==> src/rtl/instruction_fetch_unit.sv <==
// Fetch stage: runs one outstanding read per fetch, latches the word into IR
// and pulses PC_enable once per completed fetch; reports misaligned/timeout faults.
module instruction_fetch_unit #(
  parameter int ADDR_W  = 32,
  parameter int DATA_W  = 32,
  parameter int TIMEOUT = 15,
  parameter int CNT_W   = 16
) (
  input  logic              Clock,
  input  logic              Reset_n,
  input  logic [ADDR_W-1:0] PC,
  input  logic              Fetch_req,
  input  logic              Stall,
  input  logic              IR_ack,
  input  logic              Fault_clr,
  input  logic              Mem_ready,
  input  logic [DATA_W-1:0] Mem_data,
  output logic [ADDR_W-1:0] Mem_addr,
  output logic              Mem_read,
  output logic [DATA_W-1:0] IR,
  output logic [ADDR_W-1:0] IR_PC,
  output logic              IR_valid,
  output logic              PC_enable,
  output logic              Busy,
  output logic              Misaligned,
  output logic              Timeout,
  output logic [CNT_W-1:0]  Fetch_count
);

  typedef enum logic [1:0] {
    IDLE     = 2'd0,
    WAIT_MEM = 2'd1,
    VALID    = 2'd2,
    FAULT    = 2'd3
  } fetchState_t;

  localparam logic [7:0] TIMEOUT_LAST = 8'(TIMEOUT - 1);

  fetchState_t state;
  logic [7:0]  waitCnt;

  // PC_enable is cleared every cycle by default so it can only ever be a
  // single-cycle pulse, raised on the WAIT->VALID transition.
  always_ff @(posedge Clock or negedge Reset_n) begin
    if (!Reset_n) begin
      state       <= IDLE;
      waitCnt     <= '0;
      Mem_addr    <= '0;
      Mem_read    <= 1'b0;
      IR          <= '0;
      IR_PC       <= '0;
      IR_valid    <= 1'b0;
      PC_enable   <= 1'b0;
      Busy        <= 1'b0;
      Misaligned  <= 1'b0;
      Timeout     <= 1'b0;
      Fetch_count <= '0;
    end else begin
      PC_enable <= 1'b0;
      case (state)
        IDLE: begin
          if (Fetch_req && !Stall) begin
            if (PC[1:0] == 2'b00) begin
              Mem_addr <= PC;
              IR_PC    <= PC;
              Mem_read <= 1'b1;
              Busy     <= 1'b1;
              waitCnt  <= '0;
              state    <= WAIT_MEM;
            end else begin
              Misaligned <= 1'b1;
              state      <= FAULT;
            end
          end
        end

        WAIT_MEM: begin
          if (Mem_ready) begin
            IR          <= Mem_data;
            IR_valid    <= 1'b1;
            Mem_read    <= 1'b0;
            Busy        <= 1'b0;
            PC_enable   <= 1'b1;
            Fetch_count <= Fetch_count + 1'b1;
            state       <= VALID;
          end else if (waitCnt == TIMEOUT_LAST) begin
            // Give up without PC_enable so PC stays on the faulting address.
            Mem_read <= 1'b0;
            Busy     <= 1'b0;
            Timeout  <= 1'b1;
            state    <= FAULT;
          end else begin
            waitCnt <= waitCnt + 8'd1;
          end
        end

        VALID: begin
          if (IR_ack) begin
            IR_valid <= 1'b0;
            state    <= IDLE;
          end
        end

        FAULT: begin
          if (Fault_clr) begin
            Misaligned <= 1'b0;
            Timeout    <= 1'b0;
            state      <= IDLE;
          end
        end

        default: state <= IDLE;
      endcase
    end
  end

endmodule

==> config.mk <==
export PLATFORM = ihp-sg13g2
export DESIGN_NAME = instruction_fetch_unit
export DESIGN_NICKNAME = d
export VERILOG_FILES = /design/src/rtl/instruction_fetch_unit.sv
export SDC_FILE = /design/constraint.sdc
export NUM_CORES = 1
export LEC_CHECK = 0
export BUFFER_PORTS_ARGS = -buffer_cell sg13g2_buf_2
export CORE_MARGIN = 20
export CORE_UTILIZATION = 30
export DETAILED_ROUTE_END_ITERATION = 8
export PLACE_DENSITY_LB_ADDON = 0.05
export SLEW_MARGIN = 20
export SYNTH_ARGS = -nofsm -noshare
export SYNTH_HDL_FRONTEND = slang
export SYNTH_SLANG_ARGS = --single-unit
export TNS_END_PERCENT = 1
==> constraint.sdc <==
create_clock -name Clock -period 2.68 [get_ports Clock]
set_input_delay 0.536 -clock Clock [delete_from_list [all_inputs] [get_ports Clock]]
set_output_delay 0.536 -clock Clock [all_outputs]
set_load 0.01 [all_outputs]
==> results of run 1 <==
## flip-flops by register name, summed over array words and instances (netlist names)
register / count
IR: 32
IR_PC: 32
Misaligned: 1
Fetch_count: 16
state: 2
Busy: 1
waitCnt: 8
IR_valid: 1
Timeout: 1
PC_enable: 1
## worst max path at each step
| stage | to | slack [ns] | cells after the start | from |
|---|---|---|---|---|
| 2_1_floorplan | IR_PC[24] | 1.34 | 5 | PC[0] |
| 3_3_place_gp | IR_PC[10] | 0.84 | 6 | PC[0] |
| 3_5_place_dp | IR_PC[7] | 0.79 | 6 | PC[0] |
| 4_1_cts | IR_PC[11] | 1.12 | 6 | PC[0] |
| 5_1_grt | IR_PC[5] | 1.02 | 6 | PC[0] |
| 6_report | IR_PC[17] | 1.16 | 6 | PC[0] |
## kinds of logic after synthesis
family / Yosys count
AO/OA/AOI/OAI: 17
XOR/XNOR: 16
buffers and inverters: 58
flip-flops: 95
multiplexers: 66
AND/OR/NAND/NOR: 66
## cell usage after synthesis
| master | count | share of area |
|---|---|---|
| nor2b_1 | 3 | 0.0037 |
| xor2_1 | 5 | 0.0099 |
| inv_1 | 14 | 0.010 |
| nor3_1 | 5 | 0.0062 |
| nor4_1 | 2 | 0.0030 |
| or3_1 | 1 | 0.0017 |
| and4_1 | 3 | 0.0059 |
| nand3b_1 | 2 | 0.0035 |
| and2_1 | 12 | 0.015 |
| nor2_1 | 4 | 0.0039 |
| o21ai_1 | 4 | 0.0049 |
| mux2_1 | 66 | 0.16 |
| or2_1 | 2 | 0.0025 |
| nand2_1 | 9 | 0.0089 |
| buf_8 | 1 | 0.0032 |
| xnor2_1 | 11 | 0.022 |
| buf_4 | 2 | 0.0039 |
| and3_1 | 3 | 0.0052 |
| a221oi_1 | 5 | 0.0099 |
| nand4_1 | 7 | 0.010 |
| buf_1 | 36 | 0.036 |
| a21oi_1 | 6 | 0.0074 |
| nand3_1 | 8 | 0.0099 |
| a21o_1 | 2 | 0.0035 |
| nor4_2 | 1 | 0.0030 |
| buf_2 | 5 | 0.0062 |
| nor2_2 | 1 | 0.0015 |
| nand2b_1 | 3 | 0.0037 |
| dfrbpq_1 | 95 | 0.63 |
## layer usage
| layer | global-route usage | share of wire | up-vias |
|---|---|---|---|
| Metal1 | - | - | 1524 |
| Metal3 | 0.0927 | 0.44 | 14 |
| Metal4 | 0 | 0.0051 | 0 |
| Metal5 | 0 | 0 | - |
| Metal2 | 0.143 | 0.55 | 1242 |
## layout make-up
cell class,instances,area [µm²]
clock buffer,17,749
clock inverter,1,5.44
fill,1455,13900
inverter,14,76.2
multi-input combinational,165,2260
sequential,95,4650
timing repair buffer,216,1910
## metrics by stage
step / hold slack (ns) / cell area [µm²] / total power [µW]
global placement: 0.267 / 8900 / 4260
finish: 0.275 / 9660 / 5490
floorplan: 0.281 / 7350 / 3570
CTS: 0.279 / 9660 / 5580
detailed placement: 0.270 / 8900 / 4250
global route: 0.294 / 9660 / 5760
## power breakdown
part / total (µW) / internal (µW) / switching (µW)
combinational: 1250 / 702 / 548
sequential: 2930 / 2680 / 247
clock: 1310 / 894 / 411
## worst reg2reg max path: cells and delay by family (launching register included)
family,cells,stage delay (ns)
AND/OR/NAND/NOR,2,0.41
buffers and inverters,2,0.46
multiplexers,1,0.17
flip-flops,1,0.25
## cell usage in the layout (no fill, tap or decap), drive strengths merged
cell    Yosys  layout
a221oi      5       5
a21o        2       2
xnor2      11      11
nor2b       3       3
mux2       66      66
nand3       8       8
nand2b      3       3
and2       12      12
nand4       7       7
inv        14      15
or2         2       2
dfrbpq     95      95
or3         1       1
nand3b      2       2
nor2        5       5
nor3        5       5
o21ai       4       4
and4        3       3
and3        3       3
nor4        3       3
nand2       9       9
a21oi       6       6
buf        44     233
xor2        5       5
==> results_dict.tcl, run 1 <==
set metrics [dict create \
    synth_compound_area_frac 0.0257 \
    drt_first_iter_violations 92 \
    grt_pass1_wl_um 24000 \
    synth_seq_area_share 0.633 \
    max_slew_margin 0.838 \
    dpl.hpwl_um 13700 \
    syn_avg_cell_area_um2 23.1 \
    r2r-end "IR[29]" \
    postCtsSetupRepairBufs 0 \
    dr.pass1.iters 4 \
    vias_per_cell 5.47 \
    hold_path_class "flop to flop" \
    synth_area_um2 7350 \
    crit_path_end_kind "flop" \
    ctsHoldBuffers 0 \
    clk_latency_ns 0.30 \
    tritoncts "built" \
    rows 40 \
    status "complete, but fails checks" \
    dpl_worst_slack_ns 0.794 \
    setup_slack_ns 1.16 \
    dp.cells 490 \
    reg2reg_slack_ns 1.27 \
    core_um2 23600 \
    tns_ns 0 \
    global_route.usage.total 0.0575 \
    rsz0062_at_grt "false" \
    ys_types 29 \
    dieWidth_um 197 \
    portBuffers 188 \
    diodes 0 \
    peakVddDrop_v 0.00616 \
    post-route-period-util 0.567 \
    reg2reg_from "state[0]" \
    cts_resized 0 \
    clk_path_buf_depth 2 \
    hold_depth 1 \
    cts_sinks 95 \
    synth-xor-area-share 0.0316 \
    drv_fanout 1 \
    die_area_um2 38600 \
    failed_checks "fanout limit" \
    cts_buffers 17 \
    worstMarginPinSlew_ns 0.406 \
    crit_fanout 8 \
    r2r_cells 5 \
    p_per_area_nw_per_um2 568 \
    routed-wl-metal4_um 85 \
    ant_nets 0 \
    synthSimpleGateAreaFrac 0.0876 \
    grt_pass1_vias 3178 \
    clk_pin_slew_ns 0.03 \
    cp.required_ns 2.86 \
    wl_per_cell_um 32.5 \
    hold_viol 0 \
    n_tap_cell 0 \
    cp_num_buf_inv 3 \
    ios 189 \
    grt_max_degree 17 \
    path_class "input pin to flop" \
    drive_above_1_share 0.407 \
    h-tree-depth 4 \
    drc_errors 0 \
    fp.dieH_um 197 \
    fin_util 0.409 \
    stdcell_count 508 \
    crit_chain "buf_2 -> nor2_1 -> nand4_1 -> buf_1 -> buf_1 -> mux2_1" \
    drt-metal2-wl_um 9090 \
    root_buffer "buf_8" \
    layout.nets 580 \
    hold_start "Fetch_count[15]" \
    max_stage_delay_ns 0.31 \
    antenna_found_initial 0 \
    ys_seq_elements 95 \
    crit_path_top_delay_cell "nand4_1" \
    max_freq_ghz 0.658 \
    syn_inst 318 \
    synth_fp_nets 389 \
    vias 2780 \
    skew_ns 0.00564 \
    wl_um 16500 \
    worst_ep_arrival_time_ns 1.70 \
    synthMuxAreaShare 0.163 \
    drv_slew 0 \
    start_util 0.312 \
    start_kind "input pin" \
    areaGrowthSynthToFinish_pct 31.3 \
    synth_warnings 1 \
    cap_viol_max_count 0 \
    period_needed_ns 1.52 \
    dr_wl_metal3_um 7330 \
    crit_top_cell "buf_1" \
    min_to "Fetch_count[15]" \
    gp_congestion 0.613 \
    cp_top_family "simple AND/OR/NAND/NOR gates" \
    synth_comb_area_leader "multiplexers" \
    finalSetupViolations 0 \
    grt.overflow.total 0 \
    p_leak_uw 0.936 \
]
Note: power is estimated with default switching activity, not from simulation.
==> inputs of run 2 (changes only) <==
- ABC_AREA: unset -> 1
- clock period: 2.68 -> 1.3 ns (I/O delays scaled with it)
==> run 2 against run 1 <==
Against the previous run: the flow finishes with violations (fanout limit, setup timing); design area is 3.2% higher; clock power grew 110%; count of clock-buffer cells in the layout unchanged; sequential share of layout area is 1.5 points lower; area after synthesis shrank 3.1%; global-route usage grew 0.13 points; critical path depth rose by 5; first-iteration DRC count down 13%; worst hold slack worse by 0.12 ns; die area is 2.5% lower; critical endpoint is now Fetch_count[14].
==> results_dict.tcl, run 2 <==
set metrics [dict create \
    setup_slack_ns -0.00937 \
    drc_errors 0 \
    root_buffer "buf_8" \
    p_comb_frac 0.305 \
    path_class "flop to flop" \
    synth_area_um2 7120 \
    hold_viol 0 \
    drv_fanout 1 \
    period_needed_ns 1.31 \
    synthTopCellsByArea "dfrbpq_1 (65%), mux2_1 (16%), buf_1 (3.8%)" \
    synth_top_area_share 0.654 \
    tritoncts "built" \
    syn_inst 317 \
    peakVddDrop_v 0.0146 \
    clk_pin_slew_ns 0.03 \
    cp.required_ns 1.48 \
    max_slew_margin 0.911 \
    layout.nets 623 \
    h-tree-depth 4 \
    yosys.area.top_type "dfrbpq_1" \
    synth_fp_nets 388 \
    synth_commonest_cells "dfrbpq_1 (95), mux2_1 (62), buf_1 (37)" \
    core_um2 23200 \
    nFillCells 1419 \
    p_leak_uw 0.897 \
    failed_checks "fanout limit, setup timing" \
    rows 40 \
    seq_power_share 0.481 \
    antenna_found_initial 0 \
    syn_avg_cell_area_um2 22.5 \
    fin_util 0.429 \
    die_area_um2 37700 \
    mostFrequentLayoutCell "buf_2" \
    postPlaceCellArea_um2 9140 \
    dpl.hpwl_um 13800 \
    dpl_worst_slack_ns -0.126 \
    start_util 0.307 \
    gp_congestion 0.500 \
    crit_path_end_kind "flop" \
    vias 2873 \
    synth_ff_type "dfrbpq_1" \
    dr.pass1.iters 4 \
    areaGrowthSynthToFinish_pct 39.9 \
    clk_latency_ns 0.30 \
    tns_ns -0.0142 \
    diodes 0 \
    grt_pass1_vias 3197 \
    wl_um 16500 \
    crit_fanout 5 \
    drive_above_1_share 0.430 \
    n_tap_cell 0 \
    drv_slew 0 \
    global_route.usage.total 0.0587 \
    worstMarginPinSlew_ns 0.223 \
    synth_warnings 1 \
    status "complete, but fails checks" \
    vias_per_cell 5.21 \
    ant_nets 0 \
    rsz0062_at_grt "true" \
    start_kind "flop" \
    grt.overflow.total 0 \
    grt_pass1_wl_um 23700 \
    cts_sinks 95 \
    top_regs "IR: 32 flops, IR_PC: 32 flops, Fetch_count: 16 flops" \
    synth_most_common_cell "dfrbpq_1" \
    wl_per_cell_um 30.0 \
    dieWidth_um 194 \
    p_int_uw 9610 \
    ys_seq_elements 95 \
    p_sw_uw 2980 \
    mostFrequentLayoutCells "buf_2 (196), dfrbpq_1 (94), mux2_1 (62)" \
    finalSetupViolations 3 \
    design_area_um2 9960 \
    portBuffers 188 \
    ys_types 25 \
    cts_buffers 17 \
    max_freq_ghz 0.764 \
    ctsHoldBuffers 0 \
    post-route-period-util 1.01 \
    p_per_area_nw_per_um2 1260 \
    grt_max_degree 17 \
    worst_ep_arrival_time_ns 1.49 \
    cap_viol_max_count 0 \
    drt_first_iter_violations 80 \
    skew_ns 0.00391 \
    hold_path_class "input pin to flop" \
    ios 189 \
    fp.dieH_um 194 \
    clk_path_buf_depth 2 \
    synth_seq_area_share 0.654 \
    p_sw_frac 0.237 \
    p_clk_frac 0.214 \
]
run 2: per-layer routing:
metal	up-vias	global-route usage	wire length, µm
Metal5	-	0	0
Metal1	1584	-	-
Metal4	0	0	21
Metal2	1283	0.144	9100
Metal3	6	0.0963	7430
run 2: power by group through the flow:
stage               Combinational [µW]  Clock (µW)  Sequential, µW
floorplan                         1790           0            6240
global placement                  3870           0            6100
detailed placement                3870           0            6110
CTS                               3900        2770            6090
global route                      4190        2860            6180
finish                            3840        2700            6060
run 2: worst paths after layout:
kind	depth (start not counted)	end	slack [ns]	from
setup / recovery	11	Fetch_count[14]	-0.009	state[1]
max in group asynchronous	3	IR_PC[20]	0.66	Reset_n
hold reg to reg	1	Fetch_count[15]	0.27	Fetch_count[15]
hold / removal	2	IR[14]	0.15	Mem_data[14]
setup reg to reg	11	Fetch_count[14]	-0.009	state[1]
min in group asynchronous	2	IR_PC[26]	0.35	Reset_n
run 2: kinds of logic after synthesis:
family / count (synthesis) / synth area share
AO/OA/AOI/OAI: 24 / 0.0311
XOR/XNOR: 10 / 0.0204
buffers and inverters: 64 / 0.0601
flip-flops: 95 / 0.654
multiplexers: 62 / 0.158
AND/OR/NAND/NOR: 62 / 0.0769
run 2: cell type report:
type	instances	area, µm²	share of cell area
clock buffers	17	749	0.0752
repair buffers	256	2340	0.234
flip-flops and latches	95	4660	0.467
multi-input cells	158	2090	0.209
inverters	24	132	0.0133
clock inverters	1	5.44	0.000546
run 2: worst max-delay path: stages, from the launching register on:
cell and delay, ns:
dfrbpq_2 0.20, inv_2 0.04, nand2_2 0.07, nor2b_2 0.08, nand4_1 0.12, buf_2 0.11
nor3_2 0.09, nand3_1 0.12, nor3_2 0.15, nand2_1 0.11, nor2_1 0.07, a21oi_1 0.04
run 2: timing repair:
item | CTS | global route
resized for setup | 5 | 9
pin swaps | 2 | 1
setup endpoints to repair | 51 | 62
setup buffers | 1 | 0
cloned | 0 | 0
run 2: stage by stage:
stage	hold WS [ns]	instances	power, µW
final	0.151	551	12600
after global routing	0.122	551	13200
after CTS	0.123	551	12800
after detailed placement	0.270	532	9970
after global placement	0.277	532	9970
after floorplan	0.283	317	8030
